**config.mk**
```make
export PLATFORM = ihp-sg13g2
export DESIGN_NAME = awg_sweep_ctrl_flat
export DESIGN_NICKNAME = d
export VERILOG_FILES = /design/src/rtl/awg_sweep_ctrl_if.sv /design/src/rtl/awg_sweep_ctrl.sv /design/src/flat_wrapper.sv
export SDC_FILE = /design/constraint.sdc
export NUM_CORES = 1
export LEC_CHECK = 0
export BUFFER_PORTS_ARGS = -buffer_cell sg13g2_buf_1
export CAP_MARGIN = 20
export CORE_MARGIN = 20
export CORE_UTILIZATION = 50
export DETAILED_ROUTE_END_ITERATION = 8
export PLACE_DENSITY = 0.7
export SYNTH_ARGS = -nofsm -noshare
export SYNTH_HDL_FRONTEND = slang
export SYNTH_SLANG_ARGS = --single-unit
```
**constraint.sdc**
```tcl
create_clock -name clk -period 3.93 [get_ports clk]
set_input_delay 0.393 -clock clk [delete_from_list [all_inputs] [get_ports clk]]
set_output_delay 0.393 -clock clk [all_outputs]
set_load 0.01 [all_outputs]
```
**src/rtl/awg_sweep_ctrl_if.sv**
```systemverilog
// Host/generator-side signal bundle for awg_sweep_ctrl: sweep configuration and
// control pulses in, generator drive and status out.
interface awg_sweep_ctrl_if #(
  parameter int unsigned FREQ_W  = 12,
  parameter int unsigned DWELL_W = 16
);
  logic [FREQ_W-1:0]  cfg_start_freq;
  logic [FREQ_W-1:0]  cfg_stop_freq;
  logic [FREQ_W-1:0]  cfg_step;
  logic [DWELL_W-1:0] cfg_dwell;
  logic [1:0]         cfg_mode;
  logic [2:0]         cfg_amp;
  logic [7:0]         cfg_phase;
  logic               start;
  logic               abort;
  logic [FREQ_W-1:0]  freq_out;
  logic [2:0]         amp_out;
  logic [7:0]         phase_out;
  logic               gen_en;
  logic               busy;
  logic               done;
  logic               step_strobe;
  logic               cfg_err;

  modport master (
    output cfg_start_freq, cfg_stop_freq, cfg_step, cfg_dwell, cfg_mode,
           cfg_amp, cfg_phase, start, abort,
    input  freq_out, amp_out, phase_out, gen_en, busy, done, step_strobe, cfg_err
  );

  modport slave (
    input  cfg_start_freq, cfg_stop_freq, cfg_step, cfg_dwell, cfg_mode,
           cfg_amp, cfg_phase, start, abort,
    output freq_out, amp_out, phase_out, gen_en, busy, done, step_strobe, cfg_err
  );
endinterface

```
**src/rtl/awg_sweep_ctrl.sv**
```systemverilog
// Frequency sweep sequencer for a square-wave generator channel: steps the
// phase-increment word between latched limits, holding each value dwell+1 clocks.
module awg_sweep_ctrl #(
  parameter int unsigned FREQ_W  = 12,
  parameter int unsigned DWELL_W = 16
) (
  input logic             clk,
  input logic             rst_n,
  awg_sweep_ctrl_if.slave bus
);

  typedef enum logic [1:0] {IDLE, RUN, DONE} state_t;

  state_t             state_q, state_d;
  logic [FREQ_W-1:0]  freq_q, freq_d;
  logic [FREQ_W-1:0]  start_q, start_d;
  logic [FREQ_W-1:0]  stop_q, stop_d;
  logic [FREQ_W-1:0]  step_q, step_d;
  logic [DWELL_W-1:0] dwell_q, dwell_d;
  logic [DWELL_W-1:0] cnt_q, cnt_d;
  logic [1:0]         mode_q, mode_d;
  logic [2:0]         amp_q, amp_d;
  logic [7:0]         phase_q, phase_d;
  logic               dir_dn_q, dir_dn_d;
  logic               gen_en_q, gen_en_d;
  logic               busy_q, busy_d;
  logic               done_q, done_d;
  logic               strobe_q, strobe_d;
  logic               err_q, err_d;

  logic [FREQ_W:0]    up_sum;
  logic [FREQ_W:0]    dn_floor;
  logic [FREQ_W-1:0]  up_next;
  logic [FREQ_W-1:0]  dn_next;
  logic               cfg_bad;

  // One extra bit keeps freq+step and start+step from wrapping near full scale.
  always_comb begin
    up_sum   = {1'b0, freq_q} + {1'b0, step_q};
    dn_floor = {1'b0, start_q} + {1'b0, step_q};
    up_next  = (up_sum >= {1'b0, stop_q}) ? stop_q : up_sum[FREQ_W-1:0];
    dn_next  = ({1'b0, freq_q} <= dn_floor) ? start_q : (freq_q - step_q);
    cfg_bad  = (bus.cfg_step == '0) || (bus.cfg_start_freq > bus.cfg_stop_freq);
  end

  always_comb begin
    state_d  = state_q;
    freq_d   = freq_q;
    start_d  = start_q;
    stop_d   = stop_q;
    step_d   = step_q;
    dwell_d  = dwell_q;
    cnt_d    = cnt_q;
    mode_d   = mode_q;
    amp_d    = amp_q;
    phase_d  = phase_q;
    dir_dn_d = dir_dn_q;
    gen_en_d = gen_en_q;
    busy_d   = busy_q;
    done_d   = 1'b0;
    strobe_d = 1'b0;
    err_d    = 1'b0;

    unique case (state_q)
      IDLE: begin
        if (bus.start && !bus.abort) begin
          if (cfg_bad) begin
            err_d = 1'b1;
          end else begin
            start_d  = bus.cfg_start_freq;
            stop_d   = bus.cfg_stop_freq;
            step_d   = bus.cfg_step;
            dwell_d  = bus.cfg_dwell;
            mode_d   = bus.cfg_mode;
            amp_d    = (bus.cfg_amp == '0) ? 3'd1 : bus.cfg_amp;
            phase_d  = bus.cfg_phase;
            freq_d   = bus.cfg_start_freq;
            cnt_d    = '0;
            dir_dn_d = 1'b0;
            state_d  = RUN;
            busy_d   = 1'b1;
            gen_en_d = 1'b1;
            strobe_d = 1'b1;
          end
        end
      end

      RUN: begin
        if (bus.abort) begin
          state_d  = IDLE;
          gen_en_d = 1'b0;
          busy_d   = 1'b0;
        end else if (cnt_q == dwell_q) begin
          cnt_d = '0;
          if (!dir_dn_q) begin
            if (freq_q != stop_q) begin
              freq_d   = up_next;
              strobe_d = 1'b1;
            end else begin
              unique case (mode_q)
                2'b01: begin
                  freq_d   = start_q;
                  strobe_d = 1'b1;
                end
                2'b10: begin
                  dir_dn_d = 1'b1;
                  freq_d   = dn_next;
                  strobe_d = 1'b1;
                end
                default: begin
                  state_d  = DONE;
                  done_d   = 1'b1;
                  busy_d   = 1'b0;
                  gen_en_d = 1'b0;
                end
              endcase
            end
          end else begin
            strobe_d = 1'b1;
            if (freq_q != start_q) begin
              freq_d = dn_next;
            end else begin
              dir_dn_d = 1'b0;
              freq_d   = up_next;
            end
          end
        end else begin
          cnt_d = cnt_q + 1'b1;
        end
      end

      DONE: begin
        state_d = IDLE;
      end

      default: begin
        state_d = IDLE;
      end
    endcase
  end

  always_ff @(posedge clk) begin
    if (!rst_n) begin
      state_q  <= IDLE;
      freq_q   <= '0;
      start_q  <= '0;
      stop_q   <= '0;
      step_q   <= '0;
      dwell_q  <= '0;
      cnt_q    <= '0;
      mode_q   <= '0;
      amp_q    <= '0;
      phase_q  <= '0;
      dir_dn_q <= 1'b0;
      gen_en_q <= 1'b0;
      busy_q   <= 1'b0;
      done_q   <= 1'b0;
      strobe_q <= 1'b0;
      err_q    <= 1'b0;
    end else begin
      state_q  <= state_d;
      freq_q   <= freq_d;
      start_q  <= start_d;
      stop_q   <= stop_d;
      step_q   <= step_d;
      dwell_q  <= dwell_d;
      cnt_q    <= cnt_d;
      mode_q   <= mode_d;
      amp_q    <= amp_d;
      phase_q  <= phase_d;
      dir_dn_q <= dir_dn_d;
      gen_en_q <= gen_en_d;
      busy_q   <= busy_d;
      done_q   <= done_d;
      strobe_q <= strobe_d;
      err_q    <= err_d;
    end
  end

  assign bus.freq_out    = freq_q;
  assign bus.amp_out     = amp_q;
  assign bus.phase_out   = phase_q;
  assign bus.gen_en      = gen_en_q;
  assign bus.busy        = busy_q;
  assign bus.done        = done_q;
  assign bus.step_strobe = strobe_q;
  assign bus.cfg_err     = err_q;

endmodule

```
**src/flat_wrapper.sv**
```systemverilog
// flat-port wrapper written by rule: the top's interface ports become plain ports
module awg_sweep_ctrl_flat 
#(
  parameter int unsigned FREQ_W  = 12,
  parameter int unsigned DWELL_W = 16
)
  (clk, rst_n, bus_cfg_start_freq, bus_cfg_stop_freq, bus_cfg_step, bus_cfg_dwell, bus_cfg_mode, bus_cfg_amp, bus_cfg_phase, bus_start, bus_abort, bus_freq_out, bus_amp_out, bus_phase_out, bus_gen_en, bus_busy, bus_done, bus_step_strobe, bus_cfg_err);
  awg_sweep_ctrl_if #(.FREQ_W(FREQ_W), .DWELL_W(DWELL_W)) bus_i ();
  input logic clk;
  input logic rst_n;
  input wire logic [$bits(bus_i.cfg_start_freq)-1:0] bus_cfg_start_freq;
  input wire logic [$bits(bus_i.cfg_stop_freq)-1:0] bus_cfg_stop_freq;
  input wire logic [$bits(bus_i.cfg_step)-1:0] bus_cfg_step;
  input wire logic [$bits(bus_i.cfg_dwell)-1:0] bus_cfg_dwell;
  input wire logic [$bits(bus_i.cfg_mode)-1:0] bus_cfg_mode;
  input wire logic [$bits(bus_i.cfg_amp)-1:0] bus_cfg_amp;
  input wire logic [$bits(bus_i.cfg_phase)-1:0] bus_cfg_phase;
  input wire logic [$bits(bus_i.start)-1:0] bus_start;
  input wire logic [$bits(bus_i.abort)-1:0] bus_abort;
  output wire logic [$bits(bus_i.freq_out)-1:0] bus_freq_out;
  output wire logic [$bits(bus_i.amp_out)-1:0] bus_amp_out;
  output wire logic [$bits(bus_i.phase_out)-1:0] bus_phase_out;
  output wire logic [$bits(bus_i.gen_en)-1:0] bus_gen_en;
  output wire logic [$bits(bus_i.busy)-1:0] bus_busy;
  output wire logic [$bits(bus_i.done)-1:0] bus_done;
  output wire logic [$bits(bus_i.step_strobe)-1:0] bus_step_strobe;
  output wire logic [$bits(bus_i.cfg_err)-1:0] bus_cfg_err;
  assign bus_i.cfg_start_freq = bus_cfg_start_freq;
  assign bus_i.cfg_stop_freq = bus_cfg_stop_freq;
  assign bus_i.cfg_step = bus_cfg_step;
  assign bus_i.cfg_dwell = bus_cfg_dwell;
  assign bus_i.cfg_mode = bus_cfg_mode;
  assign bus_i.cfg_amp = bus_cfg_amp;
  assign bus_i.cfg_phase = bus_cfg_phase;
  assign bus_i.start = bus_start;
  assign bus_i.abort = bus_abort;
  assign bus_freq_out = bus_i.freq_out;
  assign bus_amp_out = bus_i.amp_out;
  assign bus_phase_out = bus_i.phase_out;
  assign bus_gen_en = bus_i.gen_en;
  assign bus_busy = bus_i.busy;
  assign bus_done = bus_i.done;
  assign bus_step_strobe = bus_i.step_strobe;
  assign bus_cfg_err = bus_i.cfg_err;
  awg_sweep_ctrl #(.FREQ_W(FREQ_W), .DWELL_W(DWELL_W)) u_core (.clk(clk), .rst_n(rst_n), .bus(bus_i));
endmodule
```
# Yosys cells after proc, flatten, opt, wreduce, memory -nomap -nowiden
# Cells that the tools add are included.
# word_totals
register_bits	100
in_bits	69
output_inout_bits	28
wordCells	109
# op_classes
add_sub_neg	4
order_cmp	3
eq_ne	15
mux	52
n_bitwise	4
n_reduce_logical	16
# op_table
operator	count
two-way mux 12 bit	9
two-way mux 16 bit	4
one-hot mux 12 bit (2 select lines)	2
one-hot mux 16 bit (2 select lines)	1
adder 12 x 12 -> 13 bit	2
two-way mux 1 bit	24
inequality test 12 bit	2
adder 16 x 1 -> 16 bit (second input constant)	1
equality test 16 bit	1
two-way mux 2 bit	7
greater-or-equal comparator 13 x 12 -> 1 bit	1
less-or-equal comparator 12 x 13 -> 1 bit	1
> comparator 12 bit	1
logical NOT 12 bit	1
AND reduction 6 bit	2
subtractor 12 bit	1
inequality test 3 bit (second input constant)	3
AND reduction 7 bit	1
one-hot mux 1 bit (2 select lines)	3
AND reduction 3 bit	2
OR reduction 6 bit	1
inequality test 5 x 1 -> 1 bit (second input constant)	1
AND reduction 5 bit	1
equality test 2 x 1 -> 1 bit (second input constant)	2
15 further kinds	20

# Depth between registers and ports, before layout
# Gate-level depths: netlist of the first run.
# logic_depth
word_depth	9
mapped_depth	20
depth_no_buf	14

# Least setup slack after synthesis of the first run
# No wires, ideal clock.
# synth_timing
kind	register to register
startpoint	reg u_core.step_q[1]
endpoint	reg u_core.freq_q[5] (netlist: u_core.bus.freq_out[5])
setup_ns	0.128
arrival_time_ns	2.476
required_ns	3.802
path_slack_ns	1.325
stages_incl_launch_ff	20
n_path_buf	5
period_less_slack_ns	2.605
cell_sequence	dfrbpq_1 buf_8 or2_1 a221oi_1 o21ai_1 and3_1 buf_4 a221oi_1 mux2_2 and2_1 nand4_1 buf_4 a221oi_1 nand2_1 a221oi_1 buf_2 and2_2 buf_8 a221oi_1 o21ai_1
# synth_via
elab_chain_cells	9
elab_cells_between_ends	14
cone_classes	add/sub (3); order compare (2); mux (9)
# synth_rtl
element	line	source
start, declared	awg_sweep_ctrl.sv:18	logic [FREQ_W-1:0] step_q, step_d;
start signal, assigned	awg_sweep_ctrl.sv:165	step_q <= step_d;
adder 12 x 12 -> 13 bit	awg_sweep_ctrl.sv:40	dn_floor = {1'b0, start_q} + {1'b0, step_q};
less-or-equal comparator 12 x 13 -> 1 bit	awg_sweep_ctrl.sv:42	dn_next = ({1'b0, freq_q} <= dn_floor) ? start_q : (freq_q - step_q);
two-way mux 12 bit	awg_sweep_ctrl.sv:42	
one-hot mux 12 bit (2 select lines)	awg_sweep_ctrl.sv:100	unique case (mode_q)
two-way mux 12 bit	awg_sweep_ctrl.sv:96	if (freq_q != stop_q) begin
two-way mux 12 bit (*)	awg_sweep_ctrl.sv:95	if (!dir_dn_q) begin
two-way mux 12 bit (*)	awg_sweep_ctrl.sv:93	end else if (cnt_q == dwell_q) begin
two-way mux 12 bit (*)	awg_sweep_ctrl.sv:89	if (bus.abort) begin
one-hot mux 12 bit (2 select lines) (*)	awg_sweep_ctrl.sv:64	unique case (state_q)
end signal, assigned	awg_sweep_ctrl.sv:162	freq_q <= freq_d;
end, declared	awg_sweep_ctrl.sv:15	logic [FREQ_W-1:0] freq_q, freq_d;
# Mark *: on every way between the ends. The rest lies on a longest branch, timed or not. The select of a mux whose other input is x is not followed.
# A chain may end at the register's enable or synchronous reset.

# Worst setup path after layout of the first run
# layout_timing
startpoint	reg u_core.step_q[1]
endpoint	reg u_core.freq_q[1] (netlist: u_core.bus.freq_out[1])
# Same word-level chain as after synthesis.

==> metrics.md, run 1 <==
| Metric | Value |
|---|---|
| Outcome | `finished with violations` |
| Failing checks | `max-fanout violations` |
| Maximum VDD drop | `3533 uV` |
| Seq cells post-synth | `100` |
| Routed wire length | `between 30,000 and 40,000 um` |
| Fin. Hold Viols | `0` |
| CP cell instances | `buf_1 -> buf_1 -> a22oi_1 -> o21ai_1 -> a21oi_1 -> a221oi_1 -> o21ai_1 -> nand2b_1 -> xor2_1 -> a221oi_1 -> a221oi_1 -> a21o_1 -> a221oi_1 -> buf_1 -> mux2_1 -> a221oi_1 -> a21oi_1` |
| Crit path max-delay cell type | `a221oi_1` |
| Sink Count | `100` |
| Arrival time of the worst setup path | `roughly 3.8 ns` |
| GRT overflow | `0` |
| HPWL after DPL | `around 27,000 um` |
| Initial Util | `0.5139` |
| Yosys warnings | `1` |
| Ant diodes | `0` |
| Register area | `slightly below 5000 um2` |
| Num CTS Buffers | `17` |
| Syn Std Cell Area | `~15,000 um2` |
| HP Start | `bus_cfg_step[8]` |
| Final cell count without fillers | `1,296` |
| Drt first pass iters | `4` |
| Sum Neg Setup Slack | `0 ns` |
| Routability cong. | `between 0.5 and 0.6` |
| NumNets Final | `about 1,400` |
| Largest net degree at the start of global routing | `17` |
| H-tree depth | `4` |
| Number of global-route vias before repair | `8,001` |
| WL Metal2 | `around 16,000 um` |
| Post-synthesis compound-gate area fraction | `0.1470` |
| Layout cell share with drive strength beyond 1 | `0.01698` |
| Simple logic cell fraction of the synthesized area | `0.2790` |
| Antenna viol nets, final | `0` |
| Worst slack at placement | `between 0.4 and 0.5 ns` |
| Clk slew on worst S/H paths | `roughly 0.030 ns` |
| Slew @ Worst Pin | `approximately 0.56 ns` |
| Worst-case clock buffer depth | `2` |
| # DRC | `0` |
| Die Ht | `214.5 um` |
| CTS tree | `built` |
| R2R Path Start | `u_core.step_q[1]$_SDFFE_PN0P_` |
| Clock Latency Late Sink | `0.31 ns` |
| Die area | `46,020 um2` |
| Num tapcells | `0` |
| Core area | `between 20,000 and 30,000 um2` |
| Ys flop type | `dfrbpq_1` |
| Combinational share of power | `0.160` |
| P_int | `about 2.2 mW` |
| Final slew viol count | `0` |
| Final min period | `approximately 3.6 ns` |
| Largest family of logic cells by synthesized area | `simple AND/OR/NAND/NOR gates` |
| Power per cell area | `168.1 nW/um2` |
| Metal3 wire len | `roughly 16,000 um` |
| Setup WS post-layout | `0.3492 ns` |
| Post-synthesis xor/xnor area fraction | `0.09722` |
| Slowest cell delay on critical path | `between 0.3 and 0.4 ns` |
| Layout fillers | `about 1,700` |
| Drt via density | `6.125` |
| Worst setup path start | `u_core.step_q[1]$_SDFFE_PN0P_` |
| Seq pwr share | `0.509` |
| Seq/Total Area, Yosys | `0.3217` |
| Mapped Avg Cell Area | `around 14 um2` |
| P&R area growth vs syn | `11.89%` |
| Max-fanout violation count | `1` |
| Sw Pwr | `around 0.63 mW` |
| I/O Buffers | `96` |
| DR vias | `about 7,900` |
| Most frequent cells in the layout | `buf_1 (165), dfrbpq_1 (100), tiehi (100)` |
| Period utilisation layout | `0.9111` |
| Initial antenna violation count | `0` |
| RSZ-0062 raised after global routing | `false` |
| CP required | `~4.1 ns` |
| Initial drt markers | `between 400 and 500` |
| Die X | `214.5 um` |
| Final setup viols | `0` |
| Max Cap Viol | `0` |
| GRT Util Overall | `0.09743` |
| WL/cell | `25.74 um` |
| Max_slew headroom | `0.7782` |
| Mux share of post-synthesis cell area | `0.07994` |
| Root buf cell | `buf_8` |
| Critical path peak fanout | `8` |
| Max Freq | `approximately 280 MHz` |
| Multi-input logic area | `about 9200 um2` |
| Startpoint types | `register` |
| Hold Path Class | `in2reg` |
| Crit end category | `register` |
| Routed wl Metal4 | `between 800 and 900 um` |
| Top-level I/O count | `a little under 100` |
| Clock skew | `0.01435 ns` |
| Final hold slack | `0.2771 ns` |
| First-pass GRT wire length | `52,050 um` |
| Most common cell after layout, fill and taps aside | `buf_1` |
| Post-CTS sizing | `0` |
| Num rows | `45` |
| Post-CTS Setup Bufs | `0` |
| Sw Share | `0.2202` |
| Post-Place Cells | `about 1,300` |
| Internal reg-to-reg setup slack | `around 0.35 ns` |
| Critical path class | `reg2reg` |
| Unique masters post-synth | `34` |
| Critical Path Most Common Cell | `a221oi_1` |
| # hold bufs at CTS | `0` |
| Static leakage | `roughly 860 nW` |
| Clock Power Share | `0.331` |
| Post-Synthesis Cells | `1,106` |
[final timing paths]
check,to,cells past startpoint
max,u_core.bus.freq_out[1]$_SDFFE_PN0P_,17
min,u_core.step_q[8]$_SDFFE_PN0P_,3
max reg2reg,u_core.bus.freq_out[1]$_SDFFE_PN0P_,17
min reg2reg,u_core.bus.amp_out[0]$_SDFFE_PN0P_,2
[stage by stage]
step | total power [mW] | instance area, um2 | util
final | 2.864 | 17040 | 0.5750
after CTS | 2.873 | 17040 | 0.5750
after floorplan | 1.817 | 15950 | -
after global placement | 1.915 | 16230 | 0.5475
after global routing | 2.968 | 17040 | 0.5750
after detailed placement | 1.920 | 16230 | 0.5475
[power by group through the flow]
stage	registers, mW	logic, mW	clock network, mW
global route	1.46	0.503	1.00
detailed placement	1.47	0.449	0
floorplan	1.45	0.366	0
global placement	1.47	0.445	0
finish	1.46	0.459	0.948
CTS	1.46	0.452	0.965
[registers in the layout, indices dropped and copies added (netlist names)]
signal and count:
u_core.bus.done 1, u_core.bus.freq_out 12, u_core.start_q 12, u_core.bus.phase_out 8
u_core.bus.busy 1, u_core.cnt_q 16, u_core.bus.step_strobe 1, u_core.mode_q 2
u_core.dwell_q 16, u_core.step_q 12, u_core.bus.cfg_err 1, u_core.bus.amp_out 3
u_core.dir_dn_q 1, u_core.state_q 2, u_core.stop_q 12
[metal layers]
layer	share of wire	vias up	GRT usage
Metal1	-	4168	-
Metal2	0.48	3583	0.2193
Metal3	0.49	185	0.1725
Metal4	0.027	2	0.002521
Metal5	0.00057	-	0
[layout make-up]
cell class	instances	share of cell area
clock inverter	12	0.003833
clock buffer	17	0.04397
multi-input combinational	862	0.5391
sequential	100	0.2875
inverter	40	0.01278
tie	100	0.04259
timing repair buffer	165	0.07027
[Yosys cell counts (all sizes together) (38+ instances only)]
library cell  instances  area, um2
inv                  40      217.7
a221oi               41      595.1
nand3                40      362.9
dfrbpq              100       4899
a21oi                66      604.2
mux2                 67       1217
o21ai                89      807.4
and2                 83      754.8
nor2                 88      645.9
xor2                 64      929.0
xnor2                38      551.6
buf                 103      919.9
nand2                84      609.6
[cell families after synthesis]
family	after synthesis
buffers and inverters	143
XOR/XNOR	102
multiplexers	67
AO/OA/AOI/OAI	216
AND/OR/NAND/NOR	477
other	1
flip-flops	100
[critical path, delay by kind of cell (launching register included)]
family | cells | cell delay [ns]
buffers and inverters | 3 | 0.65
AOI/OAI and AO/OA | 11 | 2.12
muxes | 1 | 0.21
DFF | 1 | 0.20
and+or+nand+nor | 1 | 0.12
xor gates and xnor gates | 1 | 0.17
Power figures use the tool's default switching activity.
==> inputs of run 2 (changes only) <==
--- a/config.mk
+++ b/config.mk
@@ -5,12 +5,13 @@
 export SDC_FILE = /design/constraint.sdc
 export NUM_CORES = 1
 export LEC_CHECK = 0
+export ABC_AREA = 1
 export BUFFER_PORTS_ARGS = -buffer_cell sg13g2_buf_1
 export CAP_MARGIN = 20
 export CORE_MARGIN = 20
 export CORE_UTILIZATION = 50
 export DETAILED_ROUTE_END_ITERATION = 8
-export PLACE_DENSITY = 0.7
+export PLACE_DENSITY = 0.71
 export SYNTH_ARGS = -nofsm -noshare
 export SYNTH_HDL_FRONTEND = slang
 export SYNTH_SLANG_ARGS = --single-unit
==> run 2 against run 1 <==
Effect of this change:
- the run still ends with max-fanout violations unresolved
- clock power is 1% lower
- combinational power grew 130%
- critical endpoint is now u_core.stop_q[5]$_SDFFE_PN0P_
- fmax up 27%
- register-to-register slack improved by 0.75 ns
- hold slack lost 0.026 ns
- total power grew 28%
- via count down 9.5%
- non-clock buffer count fell by 10
- clock skew is 0.0060 ns lower
- sequential share of layout area rose by 2.8 points
- critical path type unchanged
==> metrics.md, run 2 <==
| Metric | Value |
|---|---|
| WL/cell | `22.01 um (-14%)` |
| Total power | `3.655 mW (+28%)` |
| GRT overflow | `0 (unchanged)` |
| Seq cells post-synth | `100 (unchanged)` |
| Most common library cells after synthesis | `nand2_1 (216), inv_1 (148), a21oi_1 (112), dfrbpq_1 (100)` |
| Final min period | `2.828 ns (-0.7525 ns)` |
| Clock Latency Late Sink | `0.30 ns (about the same)` |
| Routed wire length | `28,900 um (-13%)` |
| Metal3 wire len | `14,590 um (-11%)` |
| Initial antenna violation count | `0 (unchanged)` |
| Seq/Total Area, Yosys | `0.3647 (+0.04306)` |
| Simple logic cell fraction of the synthesized area | `0.3116 (+0.03262)` |
| Mux share of post-synthesis cell area | `0 (-0.07994)` |
| Num CTS Buffers | `17 (unchanged)` |
| Post-synthesis xor/xnor area fraction | `0.06160 (-0.03562)` |
| Die Ht | `203.9 um (-5.0%)` |
| Power per cell area | `235.3 nW/um2 (+40%)` |
| Critical path class | `reg2reg` |
| Sink Count | `100 (unchanged)` |
| Clock skew | `0.008324 ns (-0.006025 ns)` |
| Reg2Reg Depth | `21 (+4)` |
| Biggest regs | `u_core.cnt_q: 16 flops, u_core.dwell_q: 16 flops` |
| Ant diodes | `0 (unchanged)` |
| Core area | `25,990 um2 (-12%)` |
| Worst-case clock buffer depth | `2 (unchanged)` |
| Fin. Hold Viols | `0 (unchanged)` |
| Die area | `41,580 um2 (-9.7%)` |
| Unique masters post-synth | `33 (-2.9%)` |
| Max Cap Viol | `0 (unchanged)` |
| Num rows | `42 (-6.7%)` |
| P&R area growth vs syn | `15.64%` |
| Post-CTS Setup Bufs | `0 (unchanged)` |
| Die X | `203.9 um (-5.0%)` |
| Largest family of logic cells by synthesized area | `simple AND/OR/NAND/NOR gates` |
| Startpoint types | `register` |
| Routed wl Metal4 | `767 um (-13%)` |
| Critical path peak fanout | `8 (unchanged)` |
| Sum Neg Setup Slack | `0 ns (unchanged)` |
| Maximum VDD drop | `7126 uV (+100%)` |
| R2R Path Start | `u_core.bus.freq_out[0]$_SDFFE_PN0P_` |
| NumNets Final | `1,372 (+1.3%)` |
| DR vias | `7,186 (-9.5%)` |
| Final setup viols | `0 (unchanged)` |
| Register area | `4899 um2 (unchanged)` |
| Root buf cell | `buf_8` |
| Hold Path Class | `in2reg` |
| # DRC | `0 (unchanged)` |
| Most common cell in the netlist | `nand2_1` |
| Static leakage | `706.4 nW (-18%)` |
| Mapped Avg Cell Area | `12.35 um2 (-10%)` |
| Most common cell after layout, fill and taps aside | `nand2_1` |
| Layout cell share with drive strength beyond 1 | `0.05788 (+0.04091)` |
| Arrival time of the worst setup path | `3.00 ns (-0.75 ns)` |
| Routability cong. | `0.5798 (+4.7%)` |
| Max-fanout violation count | `1 (unchanged)` |
| Max Freq | `353.6 MHz (+27%)` |
| Top-level I/O count | `97 (unchanged)` |
| DR top layer | `Metal5` |
| Initial Util | `0.5169 (+0.003031)` |
| Final cell count without fillers | `1,313 (+1.3%)` |
| Initial drt markers | `397 (-19%)` |
| Multi-input logic area | `7156 um2 (-22%)` |
| HP Start | `bus_cfg_dwell[12]` |
| Ys flop type | `dfrbpq_1` |
| Slew @ Worst Pin | `0.4044 ns (-0.1518 ns)` |
| Drt first pass iters | `5 (+1)` |
| Critical Path Most Common Cell | `buf_1` |
| Slowest cell delay on critical path | `0.28 ns (-0.08 ns)` |
| Hold path depth | `3 (unchanged)` |
| Num tapcells | `0 (unchanged)` |
| Post-CTS sizing | `0 (unchanged)` |
| # hold bufs at CTS | `0 (unchanged)` |
| I/O Buffers | `96 (unchanged)` |
| H-tree depth | `4 (unchanged)` |
| Final slew viol count | `0 (unchanged)` |
| Drt via density | `5.473 (-11%)` |
| Reg-to-Reg End | `u_core.stop_q[5]$_SDFFE_PN0P_` |
| Top post-synthesis cells by area | `dfrbpq_1 (36%), nand2_1 (12%), a21oi_1 (7.6%)` |
| Max_slew headroom | `0.8387 (+0.06053)` |
| CP cell instances | `inv_1 -> a22oi_1 -> nand2_1 -> nor3_1 -> nand4_1 -> inv_1 -> nand2_1 -> inv_1 -> o21ai_1 -> inv_1 -> a21o_1 -> nand2_2 -> nor2_2 -> buf_1 -> buf_1 -> buf_1 -> buf_1 -> buf_1 -> buf_1 -> o21ai_1 -> a21oi_1` |
| RSZ-0062 raised after global routing | `false` |
| Largest net degree at the start of global routing | `17 (unchanged)` |
| GRT Util Overall | `0.09328 (-0.004153)` |
| Crit end category | `register` |
| CP required | `4.11 ns (about the same)` |
| First-pass GRT wire length | `44,900 um (-14%)` |
| Worst Hold End | `u_core.dwell_q[12]$_SDFFE_PN0P_` |
| Post-synthesis compound-gate area fraction | `0.1595 (+0.01252)` |
| Clk slew on worst S/H paths | `0.03 ns (about the same)` |
| WL Metal2 | `13,510 um (-16%)` |
| HPWL after DPL | `24,230 um (-11%)` |
| Most frequent cells in the layout | `nand2_1 (216), inv_1 (160), buf_1 (155)` |
| Number of global-route vias before repair | `7,203 (-10%)` |
| Outcome | `finished with violations` |
| Internal reg-to-reg setup slack | `1.10 ns (+0.75 ns)` |
| Layout fillers | `1,522 (-9.6%)` |
| CTS tree | `built` |
| Largest area contributor in the synthesized netlist | `dfrbpq_1` |
| Post-Place Cells | `1,284 (+1.3%)` |
| Post-Synthesis Cells | `1,088 (-1.6%)` |
| Failing checks | `max-fanout violations` |
| Antenna viol nets, final | `0 (unchanged)` |
| Period utilisation layout | `0.7197 (-0.1915)` |
| Syn Std Cell Area | `13,430 um2 (-12%)` |
| Synth top area share | `0.3647 (+0.04306)` |
| Yosys warnings | `1 (unchanged)` |
| Crit path max-delay cell type | `dfrbpq_1` |
==> run 2: cell types whose count changed in the layout (fill, tap and decap cells not counted), moves of 45 or more <==
cell | previous run | this run
inv_1 | 52 | 160
nand2_1 | 84 | 216
nand3_1 | 40 | 85
and2_1 | 82 | 4
mux2_1 | 66 | 0
a21oi_1 | 65 | 112
==> run 2: per-stage QoR <==
step	cell area, um2	utilization	hold WS, ns	worst slack [ns]
after floorplan	14150	-	0.2678	1.839
after global placement	14720	0.5664	0.2784	1.067
after detailed placement	14720	0.5664	0.2844	0.9823
after CTS	15530	0.5978	0.2268	1.161
after global routing	15530	0.5978	0.2116	0.8423
final	15530	0.5978	0.2507	1.102
==> run 2: kinds of logic after synthesis <==
kind of cell / count (synthesis)
buffers and inverters: 207
other: 1
flip-flops: 100
AO/OA/AOI/OAI: 224
AND/OR/NAND/NOR: 499
XOR/XNOR: 57
==> run 2: power by group <==
part	internal (mW)	total [mW]	switching (mW)
registers	1.56	1.66	0.0998
logic	0.409	1.06	0.651
clock network	0.619	0.938	0.318
total	2.58	3.65	1.07
==> run 2: how the worst max path moves through the flow <==
stage | start | to | slack [ns] | cells after the start
after detailed placement | bus_cfg_stop_freq[11] | u_core.stop_q[4]$_SDFFE_PN0P_ | 0.98 | 22
after global routing | u_core.bus.freq_out[0]$_SDFFE_PN0P_ | u_core.stop_q[4]$_SDFFE_PN0P_ | 0.84 | 21
after floorplan | bus_cfg_stop_freq[11] | u_core.cnt_q[14]$_SDFFE_PN0P_ | 1.84 | 22
final | u_core.bus.freq_out[0]$_SDFFE_PN0P_ | u_core.stop_q[5]$_SDFFE_PN0P_ | 1.10 | 21
after global placement | bus_cfg_stop_freq[11] | u_core.bus.phase_out[3]$_SDFFE_PN0P_ | 1.07 | 22
after CTS | u_core.bus.freq_out[0]$_SDFFE_PN0P_ | u_core.stop_q[4]$_SDFFE_PN0P_ | 1.16 | 21
==> run 2: layout make-up <==
type                            instances  share of cell area
Inverter                              149             0.05233
Timing Repair Buffer                  155             0.07242
Sequential cell                       100              0.3154
Clock buffer                           17             0.04824
Multi-Input combinational cell        780              0.4607
Tie cell                              100             0.04672
Clock inverter                         12            0.004205
==> run 2: critical path: cells and delay by family, from the launching register on <==
| kind | cells | cell delay (ns) |
|---|---|---|
| simple gates | 6 | 0.56 |
| flops | 1 | 0.28 |
| compound gates | 5 | 0.51 |
| buf+inv | 10 | 1.36 |
==> run 2: routing by layer <==
| layer | GRT usage | up-vias |
|---|---|---|
| Metal2 | 0.2042 | 3114 |
| Metal3 | 0.1706 | 161 |
| Metal4 | 0.001376 | 4 |
| Metal5 | 0 | - |
| Metal1 | - | 3907 |
==> inputs of run 3 (changes only) <==
--- a/config.mk
+++ b/config.mk
@@ -11,7 +11,7 @@
 export CORE_MARGIN = 20
 export CORE_UTILIZATION = 50
 export DETAILED_ROUTE_END_ITERATION = 8
-export PLACE_DENSITY = 0.71
+export PLACE_DENSITY = 0.73
 export SYNTH_ARGS = -nofsm -noshare
 export SYNTH_HDL_FRONTEND = slang
 export SYNTH_SLANG_ARGS = --single-unit
==> constraint.sdc (replaced) <==
create_clock -name clk -period 2.6 [get_ports clk]
set_input_delay 0.26 -clock clk [delete_from_list [all_inputs] [get_ports clk]]
set_output_delay 0.26 -clock clk [all_outputs]
set_load 0.01 [all_outputs]
==> run 3 against run 2 <==
Effect of this change:
- total power grew 54%
- first-iteration DRC count shrank 3.5%
- clock power grew 51%
- the run still ends with max-fanout violations unresolved
- wire length grew 3.1%
- critical path type unchanged
- sequential power grew 51%
- count of clock-buffer cells in the layout is the same
- via count grew 3.1%
- hold slack lost 0.15 ns
- sequential share of layout area shrank 0.46 points
- die area is the same
- utilization grew 0.95 points
==> metrics.md, run 3 (synthesis results as in run 2) <==
| Metric | Value |
|---|---|
| HPWL after DPL | `24,650 um (+1.7%)` |
| Max-fanout violation count | `1 (unchanged)` |
| Power per cell area | `355.9 nW/um2 (+51%)` |
| Sink Count | `100 (unchanged)` |
| Slowest cell delay on critical path | `0.22 ns (-0.06 ns)` |
| CTS tree | `built` |
| GRT overflow | `0 (unchanged)` |
| Final setup viols | `0 (unchanged)` |
| CP required | `2.77 ns (-1.34 ns)` |
| Top-level I/O count | `97 (unchanged)` |
| DR vias | `7,410 (+3.1%)` |
| Die Ht | `203.9 um (unchanged)` |
| H-tree depth | `4 (unchanged)` |
| Most common cell after layout, fill and taps aside | `nand2_1` |
| Fin. Hold Viols | `0 (unchanged)` |
| Crit path max-delay cell type | `dfrbpq_2` |
| Final cell count without fillers | `1,341 (+2.1%)` |
| Total power | `5.616 mW (+54%)` |
| Post-Place Cells | `1,298 (+1.1%)` |
| Outcome | `finished with violations` |
| Hold Path Class | `in2reg` |
| Multi-input logic area | `7161 um2 (about the same)` |
| R2R Path Start | `u_core.step_q[0]$_SDFFE_PN0P_` |
| Drt first pass iters | `4 (-1)` |
| Final hold slack | `0.1034 ns (-0.1473 ns)` |
| Ant diodes | `0 (unchanged)` |
| I/O Buffers | `96 (unchanged)` |
| # DRC | `0 (unchanged)` |
| Failing checks | `max-fanout violations` |
| Largest net degree at the start of global routing | `17 (unchanged)` |
| Crit path max-delay family | `simple AND/OR/NAND/NOR gates` |
| Most frequent cells in the layout | `nand2_1 (216), buf_1 (174), inv_1 (160)` |
| Initial Util | `0.5169 (unchanged)` |
| Core area | `25,990 um2 (unchanged)` |
| Worst setup path start | `u_core.step_q[0]$_SDFFE_PN0P_` |
| Crit end category | `register` |
| Routed wire length | `29,790 um (+3.1%)` |
| Max Cap Viol | `0 (unchanged)` |
| P&R area growth vs syn | `17.48%` |
| Layout cell share with drive strength beyond 1 | `0.06637 (+0.008486)` |
| Sum Neg Setup Slack | `0 ns (unchanged)` |
| GRT Util Overall | `0.09516 (+0.001881)` |
| Internal reg-to-reg setup slack | `0.21 ns (-0.90 ns)` |
| NumNets Final | `1,400 (+2.0%)` |
| Initial drt markers | `383 (-3.5%)` |
| Slew @ Worst Pin | `0.3570 ns (-0.04746 ns)` |
| Clk slew on worst S/H paths | `0.03 ns (about the same)` |
| Period utilisation layout | `0.9211 (+0.2014)` |
| Arrival time of the worst setup path | `2.56 ns (-0.44 ns)` |
| Worst-case clock buffer depth | `2 (unchanged)` |
| Clock Latency Late Sink | `0.32 ns (+0.02 ns)` |
| Drt via density | `5.526 (+0.96%)` |
| Antenna viol nets, final | `0 (unchanged)` |
| Critical path class | `reg2reg` |
| Maximum VDD drop | `9686 uV (+36%)` |
| Initial antenna violation count | `0 (unchanged)` |
| Critical path peak fanout | `7 (-1)` |
| Final min period | `2.395 ns (-0.4334 ns)` |
| Final slew viol count | `0 (unchanged)` |
| Clock skew | `0.02986 ns (+0.02154 ns)` |
| Num CTS Buffers | `17 (unchanged)` |
| Die X | `203.9 um (unchanged)` |
| Die area | `41,580 um2 (unchanged)` |
| Layout fillers | `1,524 (+0.13%)` |
| Max_slew headroom | `0.8576 (+0.01893)` |
| Register area | `4904 um2 (+0.11%)` |
| Biggest regs | `u_core.cnt_q: 16 flops, u_core.dwell_q: 16 flops` |
| Routability cong. | `0.5657 (-2.4%)` |
| Critical Path Most Common Cell | `nand2_1` |
| WL/cell | `22.21 um (+0.92%)` |
| Number of global-route vias before repair | `7,274 (+0.99%)` |
| First-pass GRT wire length | `46,170 um (+2.8%)` |
| Num rows | `42 (unchanged)` |
| Startpoint types | `register` |
| Max Freq | `417.6 MHz (+18%)` |
| Buf/Inv on CP | `3 (-7)` |
| Num tapcells | `0 (unchanged)` |
| Static leakage | `694.3 nW (-1.7%)` |
| Root buf cell | `buf_8` |
| HP Start | `bus_cfg_dwell[2]` |
==> run 3: where the power goes <==
group / internal [mW] / switching, mW
Sequential: 2.35 / 0.142
Combinational: 0.665 / 1.04
Clock: 0.937 / 0.479
==> run 3: worst paths after layout <==
kind                            depth (start not counted)                                   to
worst max-delay path                                   27  u_core.bus.freq_out[3]$_SDFFE_PN0P_
worst min-delay path                                    3       u_core.dwell_q[2]$_SDFFE_PN0P_
worst min register to register                          2   u_core.bus.amp_out[2]$_SDFFE_PN0P_
worst max register to register                         27  u_core.bus.freq_out[3]$_SDFFE_PN0P_
==> run 3: layout make-up <==
cell class,count,share of cell area
clock buffers,17,0.04749
clock inverters,12,0.004139
inverters,149,0.05151
multi-input cells,780,0.4538
flip-flops and latches,100,0.3108
tie cells,100,0.04599
repair buffers,183,0.08624
==> run 3: through the flow <==
| step | utilization | setup WS [ns] | instance area [um2] |
|---|---|---|---|
| 2_1_floorplan | - | 0.5871 | 14150 |
| 3_3_place_gp | 0.5710 | 0.2049 | 14840 |
| 3_5_place_dp | 0.5710 | 0.1195 | 14840 |
| 4_1_cts | 0.6024 | 0.08800 | 15650 |
| 5_1_grt | 0.6072 | -0.01096 | 15780 |
| 6_report | 0.6072 | 0.2052 | 15780 |
==> run 3: timing repair <==
item,CTS,global route
hold buffers,0,0
setup buffers,0,14
endpoints found under the setup margin,0,24
resized for setup,0,7
==> run 3: layer usage <==
layer | GRT usage | routed length (um)
Metal5 | 0 | 9
Metal4 | 0.001906 | 1074
Metal3 | 0.1665 | 14510
Metal2 | 0.2176 | 14190
==> run 3: worst min-delay path, cell delays in order <==
cell,delay (ns)
buf_1,0.05
inv_1,0.03
a21oi_1,0.04
